### config.mk
export PLATFORM = asap7
export DESIGN_NAME = vedic_mult_seq
export DESIGN_NICKNAME = d
export VERILOG_FILES = /design/src/rtl/vedic_pkg.sv /design/src/rtl/vedic_digit_mul.sv /design/src/rtl/vedic_mult_seq.sv
export SDC_FILE = /design/constraint.sdc
export NUM_CORES = 1
export LEC_CHECK = 0
export BUFFER_PORTS_ARGS = -buffer_cell BUFx2_ASAP7_75t_R
export CORE_MARGIN = 1.5
export CORE_UTILIZATION = 50
export CORNER = BC
export CTS_CLUSTER_SIZE = 12
export DETAILED_ROUTE_END_ITERATION = 8
export HOLD_SLACK_MARGIN = 5.0
export PLACE_DENSITY_LB_ADDON = 0.25
export SYNTH_ARGS = -nofsm -noshare
export SYNTH_HDL_FRONTEND = slang
export SYNTH_SLANG_ARGS = --single-unit
### constraint.sdc
# times in ps, capacitances in fF
create_clock -name clk -period 560 [get_ports clk]
set_clock_uncertainty 5 [all_clocks]
set_input_delay 56 -clock clk [delete_from_list [all_inputs] [get_ports clk]]
set_output_delay 56 -clock clk [all_outputs]
set_load 1 [all_outputs]
### src/rtl/vedic_pkg.sv
// Shared definitions for the sequential Urdhva Tiryagbhyam multiplier:
// FSM encoding, digit width and column-sum register sizing.
package vedic_pkg;

   typedef enum logic [1:0] {
      IDLE = 2'd0,
      CALC = 2'd1,
      DONE = 2'd2
   } state_t;

   localparam int DIGIT_W = 2;

   // A column holds at most d products of 9. The carry settles below 3*d,
   // so the column sum plus carry stays under 12*d.
   function automatic int colsum_width(input int d);
      return $clog2(12 * d + 1);
   endfunction

endpackage

### src/rtl/vedic_digit_mul.sv
// Combinational base-4 digit multiplier (2-bit x 2-bit -> 4-bit), built from
// the vertical/crosswise partial products of a 2x2 Vedic cell.
module vedic_digit_mul
   import vedic_pkg::*;
(
   input  logic [DIGIT_W-1:0]   i_a,
   input  logic [DIGIT_W-1:0]   i_b,
   output logic [2*DIGIT_W-1:0] o_p
);

   logic w_v0, w_x0, w_x1, w_v1, w_c1;

   // Vertical terms feed bits 0 and 2; the crosswise pair feeds bit 1.
   always_comb begin
      w_v0   = i_a[0] & i_b[0];
      w_x0   = i_a[1] & i_b[0];
      w_x1   = i_a[0] & i_b[1];
      w_v1   = i_a[1] & i_b[1];
      w_c1   = w_x0 & w_x1;
      o_p[0] = w_v0;
      o_p[1] = w_x0 ^ w_x1;
      o_p[2] = w_v1 ^ w_c1;
      o_p[3] = w_v1 & w_c1;
   end

endmodule

### src/rtl/vedic_mult_seq.sv
// Multi-cycle Vedic multiplier: one crosswise column of base-4 digits per
// clock, valid/ready on both sides, optional two's-complement operands.
module vedic_mult_seq
   import vedic_pkg::*;
#(
   parameter int WIDTH = 8
)(
   input  logic               clk,
   input  logic               rst,
   input  logic               in_valid,
   output logic               in_ready,
   input  logic [WIDTH-1:0]   a,
   input  logic [WIDTH-1:0]   b,
   input  logic               signed_mode,
   output logic               out_valid,
   input  logic               out_ready,
   output logic [2*WIDTH-1:0] p,
   output logic               busy
);

   localparam int D    = WIDTH / 2;
   localparam int NCOL = 2 * D - 1;
   localparam int CSW  = colsum_width(D);
   localparam int CW   = $clog2(NCOL);
   localparam int PW   = 2 * WIDTH;

   state_t           r_state, w_state_nxt;
   logic [WIDTH-1:0] r_a, r_b, w_a_mag, w_b_mag;
   logic             r_neg;
   logic [CW-1:0]    r_col;
   logic [CSW-3:0]   r_carry, w_carry_nxt;
   logic [PW-1:0]    r_result, w_result_nxt, w_p_fin, r_p;
   logic             r_in_ready, r_out_valid, r_busy, w_last;
   logic [CSW-1:0]   w_colsum, w_t;
   logic [DIGIT_W-1:0]   w_bdig [D];
   logic [2*DIGIT_W-1:0] w_prod [D];

   // Multiplier k always takes A_k; its partner B_(col-k) is zero outside the column.
   always_comb begin
      for (int k = 0; k < D; k++) begin
         w_bdig[k] = 2'b00;
         for (int j = 0; j < D; j++) begin
            if ((k + j) == int'(r_col)) w_bdig[k] = r_b[2*j +: 2];
            else                        w_bdig[k] = w_bdig[k];
         end
      end
   end

   for (genvar k = 0; k < D; k++) begin : g_dm
      vedic_digit_mul u_dm (
         .i_a (r_a[2*k +: 2]),
         .i_b (w_bdig[k]),
         .o_p (w_prod[k])
      );
   end

   // Column adder, digit write-back and final sign fix-up.
   always_comb begin
      w_colsum = {CSW{1'b0}};
      for (int k = 0; k < D; k++) w_colsum = w_colsum + CSW'(w_prod[k]);
      w_t          = w_colsum + CSW'(r_carry);
      w_carry_nxt  = w_t[CSW-1:2];
      w_last       = (r_col == CW'(NCOL - 1));
      w_result_nxt = r_result;
      for (int c = 0; c < NCOL; c++) begin
         if (c == int'(r_col)) w_result_nxt[2*c +: 2] = w_t[1:0];
         else                  w_result_nxt[2*c +: 2] = w_result_nxt[2*c +: 2];
      end
      if (w_last) w_result_nxt[PW-1 -: 2] = w_carry_nxt[1:0];
      else        w_result_nxt[PW-1 -: 2] = w_result_nxt[PW-1 -: 2];
      if (r_neg)  w_p_fin = ~w_result_nxt + PW'(1'b1);
      else        w_p_fin = w_result_nxt;
   end

   // Operand magnitudes; the most negative value maps to 2^(WIDTH-1) unchanged.
   always_comb begin
      if (signed_mode && a[WIDTH-1]) w_a_mag = ~a + WIDTH'(1'b1);
      else                           w_a_mag = a;
      if (signed_mode && b[WIDTH-1]) w_b_mag = ~b + WIDTH'(1'b1);
      else                           w_b_mag = b;
   end

   // Next-state logic.
   always_comb begin
      w_state_nxt = r_state;
      case (r_state)
         IDLE:    if (in_valid)  w_state_nxt = CALC; else w_state_nxt = IDLE;
         CALC:    if (w_last)    w_state_nxt = DONE; else w_state_nxt = CALC;
         DONE:    if (out_ready) w_state_nxt = IDLE; else w_state_nxt = DONE;
         default: w_state_nxt = IDLE;
      endcase
   end

   // State, datapath and registered handshake outputs.
   always_ff @(posedge clk or posedge rst) begin
      if (rst) begin
         r_state     <= IDLE;
         r_a         <= {WIDTH{1'b0}};
         r_b         <= {WIDTH{1'b0}};
         r_neg       <= 1'b0;
         r_col       <= {CW{1'b0}};
         r_carry     <= {(CSW-2){1'b0}};
         r_result    <= {PW{1'b0}};
         r_p         <= {PW{1'b0}};
         r_in_ready  <= 1'b1;
         r_out_valid <= 1'b0;
         r_busy      <= 1'b0;
      end else begin
         r_state     <= w_state_nxt;
         r_in_ready  <= (w_state_nxt == IDLE);
         r_out_valid <= (w_state_nxt == DONE);
         r_busy      <= (w_state_nxt != IDLE);
         case (r_state)
            IDLE: begin
               if (in_valid) begin
                  r_a      <= w_a_mag;
                  r_b      <= w_b_mag;
                  r_neg    <= signed_mode & (a[WIDTH-1] ^ b[WIDTH-1]);
                  r_col    <= {CW{1'b0}};
                  r_carry  <= {(CSW-2){1'b0}};
                  r_result <= {PW{1'b0}};
               end
            end
            CALC: begin
               r_result <= w_result_nxt;
               r_carry  <= w_carry_nxt;
               r_col    <= r_col + CW'(1'b1);
               if (w_last) r_p <= w_p_fin;
            end
            default: begin
               r_p <= r_p;
            end
         endcase
      end
   end

   assign in_ready  = r_in_ready;
   assign out_valid = r_out_valid;
   assign busy      = r_busy;
   assign p         = r_p;

endmodule

==> flow_summary_export.csv, run 1 <==
group,metric,value,unit
outcome,outcome,"finished, final reports clean",
critical_path,crit_arrival,563,ps
drt,routed_wl,1310,um
clock_tree,h-tree-depth,3,
critical_path,reg2reg_depth,21,
layout,fin_cells,659,
sta,setup_tns,0,ps
layout,diodes,0,
floorplan,rows,42,
critical_path,crit_chain,"BUFx3 > INVx6 > OR3x2 > OA22x2 > OA211x2 > NOR2x1 > XNOR2x2 > FAx1 > INVx1 > FAx1 > INVx1 > FAx1 > OR3x2 > INVx3 > FAx1 > BUFx3 > AND2x2 > AO21x1 > AND4x1 > AOI211x1 > AOI221x1",
min_path,hp-class,"primary input to register",
clock_tree,cts_tree,"built",
global_route,grt_usage,0.0775,
sta,fmaxAchievable,1870,MHz
clock_tree,clkLatencyLatePin,47,ps
critical_path,r2r-end,"p[15]",
synth,netlist_area,66.7,sq um
floorplan,die_x,14.5,um
synth,synth_top_area_cell,"DFFASRHQNx1",
drt,routed_via_density,6.95,
sta,tightest_slew,204,ps
global_route,grt_overflow,0,
drt,ant_nets,0,
place,dp_hpwl,994,um
layout,syn2layout_area_growth,12.6,%
sta,setup_viol,0,
synth,ys_top_cells_by_count,"DFFASRHQNx1 (59), INVx1 (55), NAND2x1 (31)",
global_route,grt_pass1_wl,2130,um
layout,final_nets,604,
place,dp.cells,641,
synth,postSynthCellCount,478,
synth,synth_cell_type_count,51,
global_route,grt_max_degree,60,
sta,drv_slew,0,
drt,wire_per_inst,1.98,um
sta,hold_violations,0,
min_path,hold_end,"out_valid",
synth,synth.most_common_cell,"DFFASRHQNx1",
critical_path,critical-path-max-stage-delay,41,ps
clock_tree,cts_buffers,9,
place,io_buffers,39,
sta,finalCritPeriodShare,0.957,
synth,synth_seq_cells,59,
synth,postSynthAreaPerCell,0.139,sq um
layout,post-route-util,0.575,
critical_path,critPathKind,"register to register",
layout,fillCellCount,724,
critical_path,cp_slowest_cell,"FAx1",
synth,seq_area_frac_synth,0.335,
clock_tree,root_buffer,"BUFx4",
layout,register_area,22.4,sq um
drt,drt_drc_violations_left,0,
critical_path,r2r_setup_slack,24,ps
drt,first_iter_violations,116,
critical_path,crit_fanout,10,
floorplan,die_area,212,sq um
critical_path,end_kind,"register",
sta,rsz0062_at_grt,"no",
floorplan,initial_core_util,0.511,
critical_path,start_kind,"register",
synth,synth_warnings,1,
run,maxCapViolCount,0,
layout,multi_input_area,39.3,sq um
min_path,worstHoldStart,"out_ready",
clock_tree,cts_sinks,59,
drt,dr_total_vias,4581,
clock_tree,cts_hold_buf,0,
layout,layout-drive-gt1-share,0.362,
sta,max_slew_margin,0.364,
critical_path,reg2reg_from,"r_col[1]",
clock_tree,ctsLongestPathBuffers,2,
min_path,min_path_cells,3,
synth,yosys.area.top_type_share,0.335,
floorplan,fp.coreArea,130,sq um
synth,synth_ff_type,"DFFASRHQNx1",
sta,period_needed,536,ps
place,gp_congestion,0.546,
drt,first_pass_iters,3,
floorplan,pin_count,40,
critical_path,crit_top_cell,"FAx1",
critical_path,required,587,ps
critical_path,cpLargestDelayFamily,"adder cells",
synth,async_reset_ff_frac,1.00,
global_route,grt_pass1_vias,4389,
critical_path,crit_buf_inv,6,
floorplan,fp.dieH,14.5,um
clock_tree,clkSlewWorstSetupHoldPaths,15,ps
synth,synthTopCellsByArea,"DFFASRHQNx1 (34%), OAI22x1 (4.4%), XOR2x2 (4.3%)",
==> flip-flops by register name, summed over array words and instances (netlist names) <==
register	count
p	16
r_result	15
r_a	8
r_b	8
r_carry	4
r_col	3
busy	1
in_ready	1
out_valid	1
r_neg	1
r_state	1
==> worst register-to-register path, delay by kind of cell (launching register included) <==
kind | cells | stage delay (ps)
xor+xnor | 1 | 28
fa+ha+maj | 4 | 133
flops | 1 | 40
simple gates | 5 | 124
buf+inv | 6 | 89
compound gates | 5 | 103
==> placed cells by master, fill, tap and decap left out, drive strengths merged, types with 8 or more instances in the layout <==
cell | synthesis | layout
OR4 | 10 | 10
DFFASRHQN | 59 | 59
FA | 13 | 13
OA21 | 25 | 25
BUF | 27 | 63
XNOR2 | 12 | 12
XOR2 | 18 | 18
AO21 | 24 | 24
INV | 58 | 61
AND3 | 24 | 24
TIEHI | 1 | 59
AND2 | 24 | 24
AOI21 | 8 | 8
OA211 | 12 | 12
OR3 | 23 | 23
OAI22 | 20 | 20
NOR2 | 17 | 17
OAI21 | 8 | 8
OR2 | 17 | 17
NAND2 | 31 | 31
==> metrics by stage <==
stage          area (sq um)  setup WS, ps  hold slack, ps
6_report               75.0          24.1            18.6
3_3_place_gp           72.9          21.6            33.3
2_1_floorplan          69.2          9.06            32.0
5_1_grt                75.0         0.119            15.3
4_1_cts                74.8          7.13            16.8
3_5_place_dp           72.9          9.83            33.3
==> worst max path at each step <==
| stage | from | endpoint | slack [ps] | depth (start not counted) |
|---|---|---|---|---|
| final | r_col[1] | p[15] | 24 | 21 |
| after global routing | r_col[2] | p[15] | 0.1 | 20 |
| after CTS | r_col[0] | p[14] | 7 | 19 |
| after detailed placement | r_col[0] | p[14] | 10 | 19 |
| after global placement | r_col[0] | p[14] | 22 | 19 |
| after floorplan | r_col[0] | p[14] | 9 | 22 |
==> area by class of cell <==
type                            count  area share
Clock buffer                       13      0.0218
Clock inverter                      3     0.00291
Inverter                           58      0.0354
Multi-Input combinational cell    333       0.523
Sequential cell                    59       0.298
Tap cell                           84      0.0326
Tie cell                           59      0.0344
Timing Repair Buffer               50      0.0515
==> per-layer routing <==
metal  track usage  wire, um  vias to the layer above
M6               0         0                        0
M3           0.160       667                      202
M7               0         0                        -
M4          0.0228       100                       24
M5          0.0229        28                        0
M2           0.171       509                     2604
M1               -         -                     1751
==> logic make-up (layout without fill, tap and decap cells) <==
kind of cell	count (synthesis)	in the layout	synth area share
xor gates and xnor gates	30	30	0.0724
adders and majority gates	13	13	0.0398
buffers and inverters	85	124	0.0750
other	1	59	0.000656
AOI/OAI and AO/OA	132	132	0.255
and+or+nand+nor	158	158	0.221
DFF	59	59	0.335
==> timing repair <==
action                                  CTS  global route
gates resized for setup                   0             1
setup buffers                             0             2
endpoints found under the setup margin    0             3
Power of run 1 is not shown: default switching activity piles up to over one toggle a cycle in this logic, so the estimate is an artifact.
==> inputs of run 2 (changes only) <==
--- a/config.mk
+++ b/config.mk
@@ -6,6 +6,7 @@
 export NUM_CORES = 1
 export LEC_CHECK = 0
 export BUFFER_PORTS_ARGS = -buffer_cell BUFx2_ASAP7_75t_R
+export CORE_ASPECT_RATIO = 1.25
 export CORE_MARGIN = 1.5
 export CORE_UTILIZATION = 50
 export CORNER = BC
@@ -13,6 +14,7 @@
 export DETAILED_ROUTE_END_ITERATION = 8
 export HOLD_SLACK_MARGIN = 5.0
 export PLACE_DENSITY_LB_ADDON = 0.25
+export SETUP_SLACK_MARGIN = 30.0
 export SYNTH_ARGS = -nofsm -noshare
 export SYNTH_HDL_FRONTEND = slang
 export SYNTH_SLANG_ARGS = --single-unit
==> flow_summary_export.csv, run 2 (synthesis gave the netlist of run 1 again) <==
group,metric,value,unit
critical_path,r2r-end,"p[14]",
floorplan,pin_count,40,
drt,wl_m3,666,um
clock_tree,cts_sinks,59,
global_route,grt_usage,0.0732,
sta,setup_viol,0,
run,maxCapViolCount,0,
drt,routed_via_density,6.76,
layout,fillCellCount,698,
sta,rsz0062_at_grt,"no",
min_path,hold_end,"out_valid",
critical_path,end_kind,"register",
floorplan,rows,47,
critical_path,r2r_setup_slack,41,ps
clock_tree,ctsLongestPathBuffers,2,
place,io_buffers,39,
layout,final_nets,620,
layout,diodes,0,
global_route,grt_pass1_vias,4202,
layout,register_area,22.4,sq um
critical_path,crit_top_cell,"FAx1",
critical_path,critical-path-max-stage-delay,49,ps
place,dp_hpwl,965,um
clock_tree,clkLatencyLatePin,47,ps
floorplan,initial_core_util,0.509,
global_route,grt_max_degree,60,
outcome,outcome,"finished, final reports clean",
sta,drv_slew,0,
place,gp_congestion,0.545,
sta,fmaxAchievable,1930,MHz
critical_path,crit_arrival,547,ps
global_route,grt.busiest_layer,"M3",
critical_path,cp_slowest_cell,"DFFASRHQNx1",
clock_tree,cts_buffers,9,
global_route,grt_pass1_wl,2040,um
floorplan,fp.dieH,15.9,um
clock_tree,cts_hold_buf,0,
critical_path,start_kind,"register",
floorplan,fp.coreArea,131,sq um
global_route,m3_usage,0.158,
critical_path,crit_fanout,9,
sta,setup_tns,0,ps
layout,layout-drive-gt1-share,0.391,
floorplan,die_x,13.3,um
clock_tree,root_buffer,"BUFx4",
drt,routed_wl,1250,um
min_path,worstHoldStart,"out_ready",
layout,mostFrequentLayoutCells,"DFFASRHQNx1 (59), TIEHIx1 (59), INVx1 (53), BUFx2 (43), NAND2x1 (30)",
global_route,use_m2,0.153,
drt,wire_per_inst,1.83,um
drt,first_pass_iters,2,
drt,wl_m4,85,um
sta,finalCritPeriodShare,0.926,
sta,period_needed,519,ps
min_path,min_path_cells,3,
critical_path,critPathKind,"register to register",
min_path,hp-class,"primary input to register",
sta,tightest_slew,201,ps
layout,largest_register_ffs,16,
layout,multi_input_area,39.4,sq um
critical_path,reg2reg_depth,20,
layout,syn2layout_area_growth,15.7,%
critical_path,required,588,ps
sta,max_slew_margin,0.371,
drt,dr_total_vias,4629,
clock_tree,clkSlewWorstSetupHoldPaths,14,ps
layout,post-route-util,0.589,
drt,drt_drc_violations_left,0,
drt,first_iter_violations,88,
drt,wl_m2,466,um
clock_tree,h-tree-depth,3,
floorplan,die_area,212,sq um
clock_tree,cts_tree,"built",
global_route,grt_overflow,0,
global_route,globalRoutem4Util,0.0180,
drt,ant_nets,0,
critical_path,crit_chain,"INVx2 > OR3x2 > OR2x2 > OA211x2 > OR2x2 > XNOR2x2 > FAx1 > INVx1 > FAx1 > INVx1 > FAx1 > BUFx3 > OR3x2 > INVx3 > FAx1 > AND2x2 > AO21x2 > NAND2x1 > AO211x2 > AND4x1",
sta,hold_violations,0,
sta,timing.hold.ws,19.8,ps
critical_path,reg2reg_from,"r_col[0]",
-- run 2: changes by cell type in the layout (fill, tap and decap cells not counted), moves of 2 or more --
cell / delta
BUFx6f: +2
INVx2: +2
BUFx2: +3
OR3x1: -2
BUFx3: +13
INVx3: -3
OR3x2: +2
INVx1: -2
-- run 2: per-stage QoR --
| stage | area (sq um) | setup WS [ps] | cells |
|---|---|---|---|
| floorplan | 69.3 | 22.0 | 536 |
| CTS | 75.6 | 31.2 | 669 |
| global route | 77.1 | 25.4 | 685 |
| global placement | 73.2 | 22.9 | 650 |
| detailed placement | 73.2 | 11.3 | 650 |
| finish | 77.1 | 41.3 | 685 |
-- run 2: layer usage --
| layer | share of wire | up-vias |
|---|---|---|
| M4 | 0.068 | 23 |
| M6 | 0 | 0 |
| M1 | - | 1783 |
| M7 | 0 | - |
| M5 | 0.027 | 0 |
| M3 | 0.53 | 204 |
| M2 | 0.37 | 2619 |
-- run 2: how the worst max path moves through the flow --
stage	from	end	slack, ps	cells after the start
6_report	r_col[0]	p[14]	41	20
5_1_grt	r_col[0]	p[14]	25	20
4_1_cts	r_col[0]	p[13]	31	18
3_5_place_dp	r_col[1]	p[14]	11	19
3_3_place_gp	r_col[1]	p[14]	23	19
2_1_floorplan	r_col[0]	p[14]	22	22
-- run 2: area by class of cell --
type | count | area share
clock buffer | 16 | 0.0253
inverter | 58 | 0.0348
multi-input combinational | 333 | 0.511
sequential | 59 | 0.290
tap | 94 | 0.0355
tie | 59 | 0.0335
timing repair buffer | 66 | 0.0696
-- run 2: critical path, delay by kind of cell, from the launching register on --
kind | cells | cell delay, ps
adder cells (fa/ha/maj) | 4 | 131
buffers and inverters | 5 | 72
flip-flops | 1 | 49
AO/OA/AOI/OAI | 3 | 71
XOR/XNOR | 1 | 22
AND/OR/NAND/NOR | 7 | 152
-- run 2: what timing repair did --
| action | 4_1_cts | 5_1_grt |
|---|---|---|
| setup buffers | 3 | 15 |
| endpoints found under the setup margin | 6 | 9 |
| resized for setup | 4 | 4 |
| cloned | 0 | 1 |
| pin swaps | 4 | 9 |
Power of run 2 is left out for the same reason.
